<file path="config.mk">
export PLATFORM = asap7
export DESIGN_NAME = unscrambler2_flat
export DESIGN_NICKNAME = d
export VERILOG_FILES = /design/src/rtl/unscrambler2_if.sv /design/src/rtl/unscrambler2.sv /design/src/flat_wrapper.sv
export SDC_FILE = /design/constraint.sdc
export NUM_CORES = 1
export LEC_CHECK = 0
export BUFFER_PORTS_ARGS = -buffer_cell BUFx2_ASAP7_75t_R
export CAP_MARGIN = 10
export CELL_PAD_IN_SITES_DETAIL_PLACEMENT = 2
export CELL_PAD_IN_SITES_GLOBAL_PLACEMENT = 2
export CORE_MARGIN = 1
export CORE_UTILIZATION = 35
export CORNER = BC
export DETAILED_ROUTE_END_ITERATION = 8
export GPL_ROUTABILITY_DRIVEN = 1
export PLACE_DENSITY = 0.68
export SLEW_MARGIN = 25
export SYNTH_ARGS = -nofsm -noshare
export SYNTH_HDL_FRONTEND = slang
export SYNTH_SLANG_ARGS = --single-unit
export TNS_END_PERCENT = 10
</file>
<file path="constraint.sdc">
# times in ps, capacitances in fF
create_clock -name clk -period 250 [get_ports clk]
set_input_delay 50 -clock clk [delete_from_list [all_inputs] [get_ports clk]]
set_output_delay 50 -clock clk [all_outputs]
set_load 1 [all_outputs]
</file>
<file path="src/rtl/unscrambler2_if.sv">
// RAM port between the unscrambler and a buffer with synchronous read
// (dout follows r_addr by one cycle) and synchronous write.
interface unscrambler2_if #(
  parameter int AW = 5,
  parameter int DW = 8
);
  logic [AW-1:0] r_addr;
  logic [AW-1:0] w_addr;
  logic [DW-1:0] din;
  logic [DW-1:0] dout;
  logic          we;

  modport master (output r_addr, w_addr, din, we, input dout);
  modport slave  (input r_addr, w_addr, din, we, output dout);
endinterface

</file>
<file path="src/rtl/unscrambler2.sv">
// In-place inverse of the LFSR-driven swap shuffle: regenerates the swap
// partners j_i from the seed, then replays the swaps from the last to the first.
//
// state | meaning
// IDLE  | waiting for start
// GEN   | take r5 from the LFSR
// FOLD  | subtract (len_1+1) until r5 <= len_1
// STORE | record j_i, advance LFSR and i
// RD_I  | read mem[i]
// RD_J  | read mem[j_i], hold mem[i]
// WR_I  | mem[i] <= mem[j_i]
// WR_J  | mem[j_i] <= old mem[i], step i down
// DONE  | one-cycle done pulse
module unscrambler2 #(
  parameter int AW = 5,
  parameter int DW = 8
) (
  input  logic          clk,
  input  logic          reset,
  input  logic          start,
  input  logic [7:0]    seed,
  input  logic [AW-1:0] len_1,
  unscrambler2_if.master ram,
  output logic          busy,
  output logic          done
);

  typedef enum logic [3:0] {
    IDLE, GEN, FOLD, STORE, RD_I, RD_J, WR_I, WR_J, DONE
  } state_t;

  state_t        state;
  logic [7:0]    lfsr;
  logic [AW-1:0] len_q;
  logic [AW-1:0] i;
  logic [AW-1:0] jreg;
  logic [DW-1:0] temp;
  logic [AW-1:0] jbuf [2**AW];

  logic [AW-1:0] r5;
  logic [AW:0]   len_p1;
  logic [AW:0]   fold_val;
  logic          fold_gt;
  logic [7:0]    lfsr_next;

  assign r5        = lfsr[AW-1:0];
  assign len_p1    = {1'b0, len_q} + (AW+1)'(1);
  // Only used when jreg > len_q, so the difference never wraps.
  assign fold_val  = {1'b0, jreg} - len_p1;
  assign fold_gt   = fold_val > {1'b0, len_q};
  assign lfsr_next = {lfsr[6:0], lfsr[7] ^ lfsr[5] ^ lfsr[4] ^ lfsr[3]};

  // Write data comes straight from the RAM in WR_I so the swap fits in 4 cycles.
  assign ram.din = (state == WR_I) ? ram.dout :
                   (state == WR_J) ? temp     : '0;

  always_ff @(posedge clk) begin
    if (reset) begin
      state      <= IDLE;
      lfsr       <= '0;
      len_q      <= '0;
      i          <= '0;
      jreg       <= '0;
      temp       <= '0;
      ram.r_addr <= '0;
      ram.w_addr <= '0;
      ram.we     <= 1'b0;
      busy       <= 1'b0;
      done       <= 1'b0;
      for (int k = 0; k < 2**AW; k++) jbuf[k] <= '0;
    end else begin
      case (state)
        IDLE: begin
          if (start) begin
            len_q <= len_1;
            lfsr  <= (seed == 8'h00) ? 8'h01 : seed;
            i     <= '0;
            busy  <= 1'b1;
            if (len_1 == '0) begin
              state <= DONE;
              done  <= 1'b1;
            end else begin
              state <= GEN;
            end
          end
        end
        GEN: begin
          jreg  <= r5;
          state <= (r5 > len_q) ? FOLD : STORE;
        end
        FOLD: begin
          jreg <= fold_val[AW-1:0];
          if (!fold_gt) state <= STORE;
        end
        STORE: begin
          jbuf[i] <= jreg;
          lfsr    <= lfsr_next;
          if (i == len_q - AW'(1)) begin
            ram.r_addr <= i;
            state      <= RD_I;
          end else begin
            i     <= i + AW'(1);
            state <= GEN;
          end
        end
        RD_I: begin
          ram.r_addr <= jbuf[i];
          state      <= RD_J;
        end
        RD_J: begin
          temp       <= ram.dout;
          ram.we     <= 1'b1;
          ram.w_addr <= i;
          state      <= WR_I;
        end
        WR_I: begin
          ram.w_addr <= jbuf[i];
          state      <= WR_J;
        end
        WR_J: begin
          ram.we <= 1'b0;
          if (i == '0) begin
            done  <= 1'b1;
            state <= DONE;
          end else begin
            i          <= i - AW'(1);
            ram.r_addr <= i - AW'(1);
            state      <= RD_I;
          end
        end
        DONE: begin
          done  <= 1'b0;
          busy  <= 1'b0;
          state <= IDLE;
        end
        default: state <= IDLE;
      endcase
    end
  end

endmodule

</file>
<file path="src/flat_wrapper.sv">
// flat-port wrapper written by rule: the top's interface ports become plain ports
module unscrambler2_flat 
#(
  parameter int AW = 5,
  parameter int DW = 8
)
  (clk, reset, start, seed, len_1, busy, done, ram_r_addr, ram_w_addr, ram_din, ram_we, ram_dout);
  unscrambler2_if #(.AW(AW), .DW(DW)) ram_i ();
  input  logic clk;
  input  logic reset;
  input  logic start;
  input  logic [7:0] seed;
  input  logic [AW-1:0] len_1;
  output logic busy;
  output logic done;
  output wire logic [$bits(ram_i.r_addr)-1:0] ram_r_addr;
  output wire logic [$bits(ram_i.w_addr)-1:0] ram_w_addr;
  output wire logic [$bits(ram_i.din)-1:0] ram_din;
  output wire logic [$bits(ram_i.we)-1:0] ram_we;
  input wire logic [$bits(ram_i.dout)-1:0] ram_dout;
  assign ram_r_addr = ram_i.r_addr;
  assign ram_w_addr = ram_i.w_addr;
  assign ram_din = ram_i.din;
  assign ram_we = ram_i.we;
  assign ram_i.dout = ram_dout;
  unscrambler2 #(.AW(AW), .DW(DW)) u_core (.clk(clk), .reset(reset), .start(start), .seed(seed), .len_1(len_1), .ram(ram_i), .busy(busy), .done(done));
endmodule
</file>
# ---- Yosys cells after proc, flatten, opt, wreduce, memory -nomap -nowiden
# Memories as Yosys holds them, arrays and structs flattened. A register that Yosys moved wholly into a read port is not among the register bits.
# Cells that the tools add are included.
dict set report totals {
  n_memories 1
  regBits 48
  word_cells 95
  mem_bits_rw 160
  inputBits 24
  output_inout_bits 21
}
dict set report op_classes {
  reduce_logical 20
  n_mux 37
  n_eq_ne 16
  add_sub_neg 5
  bitwise 3
  order_cmp 2
}
# memory depth word_bits read_ports rd_ports_with_merged_regs write_ports line_no
set memory_table {}
lappend memory_table {u_core.jbuf 32 5 1 1 32 unscrambler2.sv:38} ;# logic [AW-1:0] jbuf [2**AW];
# op n
set op_table {}
lappend op_table {{2-to-1 mux 5 bit} 8}
lappend op_table {{2-to-1 mux 8 bit} 4}
lappend op_table {{one-hot mux 4 bit (8 select lines)} 1}
lappend op_table {{one-hot mux 5 bit (3 select lines)} 2}
lappend op_table {{one-hot mux 5 bit (2 select lines)} 2}
lappend op_table {{equality test 4 x 3 -> 1 bit, second input constant} 4}
lappend op_table {{2-to-1 mux 4 bit} 4}
lappend op_table {{one-hot mux 8 bit (2 select lines)} 1}
lappend op_table {{2-to-1 mux 1 bit} 11}
lappend op_table {{logical NOT 5 bit} 2}
lappend op_table {{inequality test 2 bit, second input constant} 5}
lappend op_table {{nonzero test 2 bit} 5}
lappend op_table {{subtractor 5 x 1 -> 5 bit, second input constant} 2}
lappend op_table {{nonzero test 3 bit} 3}
lappend op_table {{equality test 4 x 2 -> 1 bit, second input constant} 2}
lappend op_table {{logical NOT 8 bit} 1}
lappend op_table {{AND reduction 2 bit} 4}
lappend op_table {{AND reduction 4 bit} 2}
lappend op_table {{adder 5 x 1 -> 6 bit, second input constant} 1}
lappend op_table {{greater-than comparator 6 x 5 -> 1 bit} 1}
lappend op_table {{subtractor 5 x 6 -> 6 bit} 1}
lappend op_table {{adder 5 x 1 -> 5 bit, second input constant} 1}
lappend op_table {{equality test 5 bit} 1}
lappend op_table {{greater-than comparator 5 bit} 1}
lappend op_table {{other kinds (10)} 14}

# ---- Depth between registers and ports, before layout
# Gate-level depths: netlist of the first run.
dict set report depth {
  ltp_word 6
  depth_mapped 10
  ltp_nobuf 9
}

# ---- Worst setup path after synthesis of the first run
# Ideal clock, no wire load.
dict set report synth_timing {
  path_type {flip-flop to flip-flop}
  from {register u_core.jreg[0]}
  to {register u_core.state[0]}
  n_path_buf 1
  period_less_slack_ps 233.0
  setup_time_ps 14.1
  t_required_ps 235.9
  path_stages_with_launch 10
  path_slack_ps 17.0
  t_arrival_ps 218.9
  path_cell_list {DFFHQNx1 -> BUFx3 -> INVx1 -> NAND2x1 -> FAx1 -> MAJx2 -> AO21x1 -> OA22x2 -> AO32x1 -> AOI211x1}
}
dict set report synth_via {
  elab_chain_cells 4
}
# element line_no
set synth_lines {}
lappend synth_lines {{start: declaration} unscrambler2.sv:36} ;# logic [AW-1:0] jreg;
lappend synth_lines {{start signal: assignment} unscrambler2.sv:88} ;# jreg <= r5;
lappend synth_lines {{start signal: assignment} unscrambler2.sv:92} ;# jreg <= fold_val[AW-1:0];
lappend synth_lines {{subtractor 5 x 6 -> 6 bit} unscrambler2.sv:49} ;# assign fold_val = {1'b0, jreg} - len_p1;
lappend synth_lines {{greater-than comparator 6 x 5 -> 1 bit} unscrambler2.sv:50} ;# assign fold_gt = fold_val > {1'b0, len_q};
lappend synth_lines {{inequality test 2 bit (no line)} -}
lappend synth_lines {{AND reduction 2 bit (no line)} -}
lappend synth_lines {{end signal: assignment} unscrambler2.sv:89} ;# state <= (r5 > len_q) ? FOLD : STORE;
lappend synth_lines {{end: declaration} unscrambler2.sv:32} ;# state_t state;
# No other way between the ends.
# A chain may end at the register's enable or synchronous reset.

==> results of run 1 <==
layout make-up:
cell class,instances,area [µm²],area share [%]
inverter,128,5.657,3.183
clock buffer,24,5.161,2.904
timing repair buffer,102,8.865,4.989
multi-input combinational,874,91.20,51.32
tap,160,4.666,2.626
sequential,213,62.15,34.98
power breakdown:
| part | switching (mW) | total [mW] | internal (mW) |
|---|---|---|---|
| Combinational | 0.890 | 1.52 | 0.626 |
| Sequential | 0.0796 | 1.49 | 1.41 |
| Clock | 0.478 | 1.03 | 0.550 |
| Total | 1.45 | 4.03 | 2.58 |
critical path, cell delays in order (launching register included):
cell and delay (ps):
DFFHQNx3 53, BUFx6f 25, BUFx6f 31, OA211x2 34, OR4x1 28, AOI221x1 19, OAI21x1 9, OA211x2 23
layout by cell type (no fill, tap or decap), types with 3 or more instances in the layout:
cell type / instances
DFFHQNx1: 211
OR3x1: 189
OAI21x1: 162
NAND2x1: 139
INVx1: 125
OA211x2: 112
BUFx3: 53
BUFx2: 46
AO21x1: 30
NOR2x1: 30
AND2x2: 27
AND3x1: 23
OR2x2: 23
OA21x2: 16
AOI211x1: 15
OR4x1: 14
AND4x1: 13
XNOR2x2: 12
BUFx16f: 12
AO32x1: 11
BUFx6f: 9
OAI22x1: 7
AOI21x1: 6
AO33x2: 6
AOI221x1: 5
MAJx2: 4
XOR2x2: 4
AND2x4: 3
AND3x4: 3
BUFx8: 3
BUFx4f: 3
kinds of logic (layout without fill, tap and decap cells):
family,count (synthesis),count (layout),share of synthesized area (%)
XOR/XNOR,16,16,1.525
buffers and inverters,249,254,9.202
AO/OA/AOI/OAI,379,379,26.81
flip-flops,213,213,36.91
adder cells (fa/ha/maj),5,5,0.4332
AND/OR/NAND/NOR,473,474,25.12
flip-flops by register name, indices dropped and copies added, names as in the netlist, named ones only:
signal,flops
u_core.ram.r_addr,5
u_core.lfsr,8
u_core.jreg,5
u_core.done,1
u_core.busy,1
u_core.state,4
u_core.temp,8
u_core.len_q,5
u_core.jbuf,160
u_core.i,5
u_core.ram.we,1
u_core.ram.w_addr,5
synthesized netlist by cell type:
cell type  count  area share (%)
NAND2x1      139             7.2
AND3x4         1            0.12
NOR2x2         1           0.087
AOI211x1      15             1.6
BUFx3         15            0.78
OA21x2        16            0.97
OR5x1          2            0.14
BUFx5          2            0.14
BUFx2         95             4.1
BUFx12f        1            0.16
AO221x1        2            0.17
AND5x1         2            0.14
NOR2x1        31             1.6
OA33x2         1           0.087
OR3x1        189             9.8
AND2x4         1           0.087
AO33x2         6            0.52
AND2x2        29             1.5
OAI22x1        7            0.61
NAND3x1        1           0.095
AO22x1         2            0.16
BUFx4f         1           0.069
BUFx6f         7            0.61
XNOR2x2       12             1.1
AOI22x1        1           0.087
AO21x1        30             1.6
XOR2x2         4            0.38
OR2x2         23             1.2
INVx2          1           0.035
FAx1           1            0.12
AOI221x1       5            0.61
NAND2x2        1           0.087
AOI21x1        6            0.42
AND4x1        13            0.79
AO32x1        11            0.76
AO211x2        1            0.14
OAI21x1      162              11
OA22x2         2            0.17
INVx1        127             3.3
DFFHQNx1     213              37
AND3x1        25             1.3
OR4x1         15            0.91
MAJx2          4            0.31
OA211x2      112             7.8
per-layer routing:
metal	wire, µm	global-route usage, %
M7	0	0
M6	0	0
M5	46	1.120
M4	211	1.518
M3	2147	18.69
M2	2035	23.54
final timing paths:
path	endpoint	slack [ps]	cells past startpoint
worst min-delay path	u_core.temp[7]	4	2
worst max register to register	u_core.ram.r_addr[3]	-5	7
worst max-delay path	u_core.ram.r_addr[3]	-5	7
worst min register to register	u_core.jbuf[15][0]	36	1
per-stage QoR:
step	util (%)	worst slack (ps)	hold WS (ps)	setup TNS [ps]	cells
2_1_floorplan	-	17.00	34.41	0	1335
6_report	37.62	-5.200	3.789	-15.75	1501
5_1_grt	37.62	-5.471	0.8896	-42.71	1501
3_5_place_dp	36.24	3.764	35.66	0	1469
3_3_place_gp	36.24	9.212	35.49	0	1469
4_1_cts	37.58	0.06388	2.080	0	1501
what timing repair did:
| action | in CTS | in global routing |
|---|---|---|
| gates cloned | 1 | 0 |
| endpoints found under the setup margin | 8 | 82 |
| setup buffers | 7 | 0 |
| gates resized for setup | 12 | 7 |
| pin swaps | 2 | 3 |
==> flow_summary.toml, run 1 <==
[final_layout]
final_layout_size_suffix_gt1_share_pct = 26.10
antenna-diode-count = 0
fillCellCount = 2714
post-route-cell-area_um2 = 177.7
layout.nets = 1358
area_delta_synth_final_pct = 5.606

[power]
power.total_mw = 4.031
vdd_drop_max_mv = 7.530
power.density_cell_area_nw_per_um2 = 22690
p_leak_nw = 117.0

[timing]
period_needed_ps = 255.2
worst_clock_skew_ps = 7.867
postLayoutSetupSlackWorst_ps = -5.200
final_min_period_over_clock_period_pct = 102.1
relSlewSlack_pct = 33.41
rsz0062_at_grt = "true"
finalSetupViolCount = 4
worst_pin_slew_ps = 213.1
timing_hold_violations_final = 0
maxSlewViolCount = 0
fmaxAchievable_mhz = 3918

[routing]
dr_vias_cell = 8.021
detail-route-antenna-nets = 0
drt_drc_violations_left = 0
finalWirelength_um = 4440
drt_first_iter_violations = 334
wire_per_inst_um = 2.958
drt_pre_antenna_iters = 4
via_count = 12040

[logic_synthesis]
syn_avg_cell_area_um2 = 0.1260
netlist-cell-type-count = 44
mappedNetlistNets = 1360
syn_area_um2 = 168.3
ys_warn_count = 1
sequential_share_of_the_synthesized_area_pct = 36.91
postSynthRegisterBits = 213
synthesis.instances = 1335

[floorplan]
x_dimension_of_the_die_um = 23.93
starting_density_of_the_core_pct = 35.62
io_pins = 45
height_of_the_die_um = 23.93
floorplan.die_area_um2 = 572.5
coreArea_um2 = 472.4
rows = 80

[worst_setup_path]
setup_crit_end_kind = "flip-flop"
worst-path-max-fanout = 35
criticalPathCategory = "flip-flop to flip-flop"
startpoint_type = "flip-flop"
worstPathArrival_ps = 316
worst-endpoint-required_ps = 310

[grt]
grt_pass1_vias = 11320
grt_max_degree = 119
groute.usage.overall_pct = 9.253
grt_first_pass_wirelength_um = 6653
grt.overflow.total = 0

[placement]
dp_hpwl_um = 3065
gp_routability_congestion = 0.5667
numPortBuffers = 44
dpl_cell_area_um2 = 171.2

[clock_tree]
ctsHoldBuffers = 0
clkSinkCount = 213
clk_path_buf_depth = 3
clk-insertion-delay-late_ps = 66
cts_tree = "done"
cts_root_buf = "BUFx8"
cts.htree.levels = 1
clk_slew_on_worst_s_h_paths_ps = 17
cts_inserted_buffers = 14

[worst_hold_path]
min_from = "ram_dout[7]"
classification_of_the_worst_slack_hold_path = "input pin to flip-flop"

[status]
violated_checks = "negative setup slack"
outcome = "finished with violations"

[job]
drv_cap = 0
Note: power is estimated with default switching activity, not from simulation.
==> run 2, diff against run 1 <==
--- a/config.mk
+++ b/config.mk
@@ -9,6 +9,7 @@
 export CAP_MARGIN = 10
 export CELL_PAD_IN_SITES_DETAIL_PLACEMENT = 2
 export CELL_PAD_IN_SITES_GLOBAL_PLACEMENT = 2
+export CORE_ASPECT_RATIO = 1.1
 export CORE_MARGIN = 1
 export CORE_UTILIZATION = 35
 export CORNER = BC
==> flow_summary.toml, run 2 (same netlist as run 1, synthesis figures left out) <==
[timing]
worst_clock_skew_ps = 6.292
maxSlewViolCount = 0
period_needed_ps = 246.4
worst_pin_slew_ps = 221.7
final_min_period_over_clock_period_pct = 98.56
relSlewSlack_pct = 30.73
fmaxAchievable_mhz = 4059
rsz0062_at_grt = "true"
timing_hold_violations_final = 0
finalSetupViolCount = 0
postLayoutSetupSlackWorst_ps = 3.604

[worst_setup_path]
startpoint_type = "flip-flop"
worst-path-max-fanout = 9
critical-path-top-delay-family = "flip-flops"
worst-endpoint-required_ps = 200
rr_endpoint = "u_core.ram.r_addr[0]"
setup_crit_end_kind = "output port"
criticalPathCategory = "flip-flop to output port"
critical_path_cell_by_cell = "BUFx3 > NOR2x2 > AND3x4 > AO32x1 > BUFx2"
critical-path-max-stage-delay_ps = 42
path_depth_of_the_worst_reg2reg_path = 8
buffers_and_inverters_on_the_worst_path = 2
cp_slowest_cell = "DFFHQNx1"
r2r_setup_slack_ps = 6
worstPathArrival_ps = 196

[placement]
numPortBuffers = 44
gp_routability_congestion = 0.5588
dpl_cell_area_um2 = 171.4
place_ws_ps = 5.437
dp_hpwl_um = 2957

[routing]
detail_route_m3_wl_um = 2231
drt_pre_antenna_iters = 4
via_count = 12010
dr_wl_m4_um = 187
finalWirelength_um = 4358
wire_per_inst_um = 2.888
drt_first_iter_violations = 250
dr_vias_cell = 7.958
route.layer.m2.wl_um = 1863
drt_drc_violations_left = 0
detail-route-antenna-nets = 0

[power]
power.density_cell_area_nw_per_um2 = 22970
vdd_drop_max_mv = 7.985
p_leak_nw = 119.0

[floorplan]
floorplan.die_area_um2 = 572.5
height_of_the_die_um = 25.00
io_pins = 45
coreArea_um2 = 472.7
starting_density_of_the_core_pct = 35.59
rows = 84
x_dimension_of_the_die_um = 22.91

[grt]
groute.usage.overall_pct = 9.041
grt_max_degree = 111
grt_pass1_vias = 11470
grt.overflow.total = 0
grt_first_pass_wirelength_um = 6585

[final_layout]
post-route-cell-area_um2 = 179.1
final_common_cell = "DFFHQNx1"
fin_util_pct = 37.88
area_delta_synth_final_pct = 6.429
biggestRegsByFlops = "u_core.jbuf: 160 flops, u_core.lfsr: 8 flops, u_core.temp: 8 flops"
antenna-diode-count = 0
final_layout_size_suffix_gt1_share_pct = 26.10
largest_register_ff_count = 160
register_bank_with_the_most_flops = "u_core.jbuf"
layout.nets = 1358
most-common-layout-cells = "212 x DFFHQNx1, 189 x OR3x1, 162 x OAI21x1"
fillCellCount = 2684

[worst_hold_path]
min_from = "reset"
hold-path-cell-count = 3
whs_endpoint = "u_core.ram.we"
classification_of_the_worst_slack_hold_path = "input pin to flip-flop"

[clock_tree]
cts_tree = "done"
cts_root_buf = "BUFx8"
clk_path_buf_depth = 3
clk-insertion-delay-late_ps = 64
clk_slew_on_worst_s_h_paths_ps = 14
ctsHoldBuffers = 0
cts.htree.levels = 1
clkSinkCount = 213
cts_inserted_buffers = 14

[job]
drv_cap = 0

[status]
outcome = "completed"
-- run 2: what timing repair did --
item,4_1_cts,5_1_grt
setup buffers,9,0
gates resized for setup,13,9
gates cloned,0,1
pin swaps,3,1
setup endpoints to repair,8,53
-- run 2: worst max-delay path by stage --
| stage | startpoint | to | cells after the start |
|---|---|---|---|
| floorplan | u_core.jreg[0] | u_core.state[0] | 9 |
| global placement | flip-flop | u_core.ram.r_addr[1] | 8 |
| detailed placement | flip-flop | u_core.ram.r_addr[1] | 8 |
| CTS | u_core.state[1] | ram_din[6] | 5 |
| global route | u_core.state[1] | ram_din[1] | 5 |
| finish | u_core.state[1] | ram_din[1] | 5 |
-- run 2: cell type report --
| type | count | area, µm² | area share, % |
|---|---|---|---|
| tap | 168 | 4.899 | 2.735 |
| clock inverter | 2 | 0.4228 | 0.2361 |
| clock buffer | 22 | 5.497 | 3.069 |
| sequential | 213 | 62.14 | 34.70 |
| timing repair buffer | 103 | 9.433 | 5.267 |
| multi-input combinational | 873 | 91.05 | 50.84 |
| inverter | 128 | 5.642 | 3.151 |
-- run 2: metal layers --
layer  share of wire (%)  global-route usage (%)
M2                    43                   21.09
M6                     0                       0
M4                   4.3                   1.503
M5                   1.7                   1.450
M3                    51                   19.45
M7                     0                       0
-- run 2: through the flow --
stage	total power [mW]	setup TNS (ps)	cells	hold slack, ps
finish	4.114	0	1509	6.647
CTS	4.133	0	1508	2.515
global route	4.239	-21.05	1509	3.461
floorplan	2.808	0	1335	34.41
global placement	3.006	0	1476	35.44
detailed placement	3.011	0	1476	35.63
-- run 2: worst reg2reg max path, stage delays in order (launching register included) --
cell and delay [ps]:
DFFHQNx3 53, BUFx10 26, BUFx6f 39, NAND2x1 10
OA211x2 27, OR4x1 30, AOI221x1 20, OAI21x1 10
OA211x2 23
-- run 2: power by group --
part	switching [mW]	internal [mW]	leakage, nW
clock network	0.493	0.612	5.52
registers	0.0783	1.41	35.2
logic	0.889	0.635	78.3
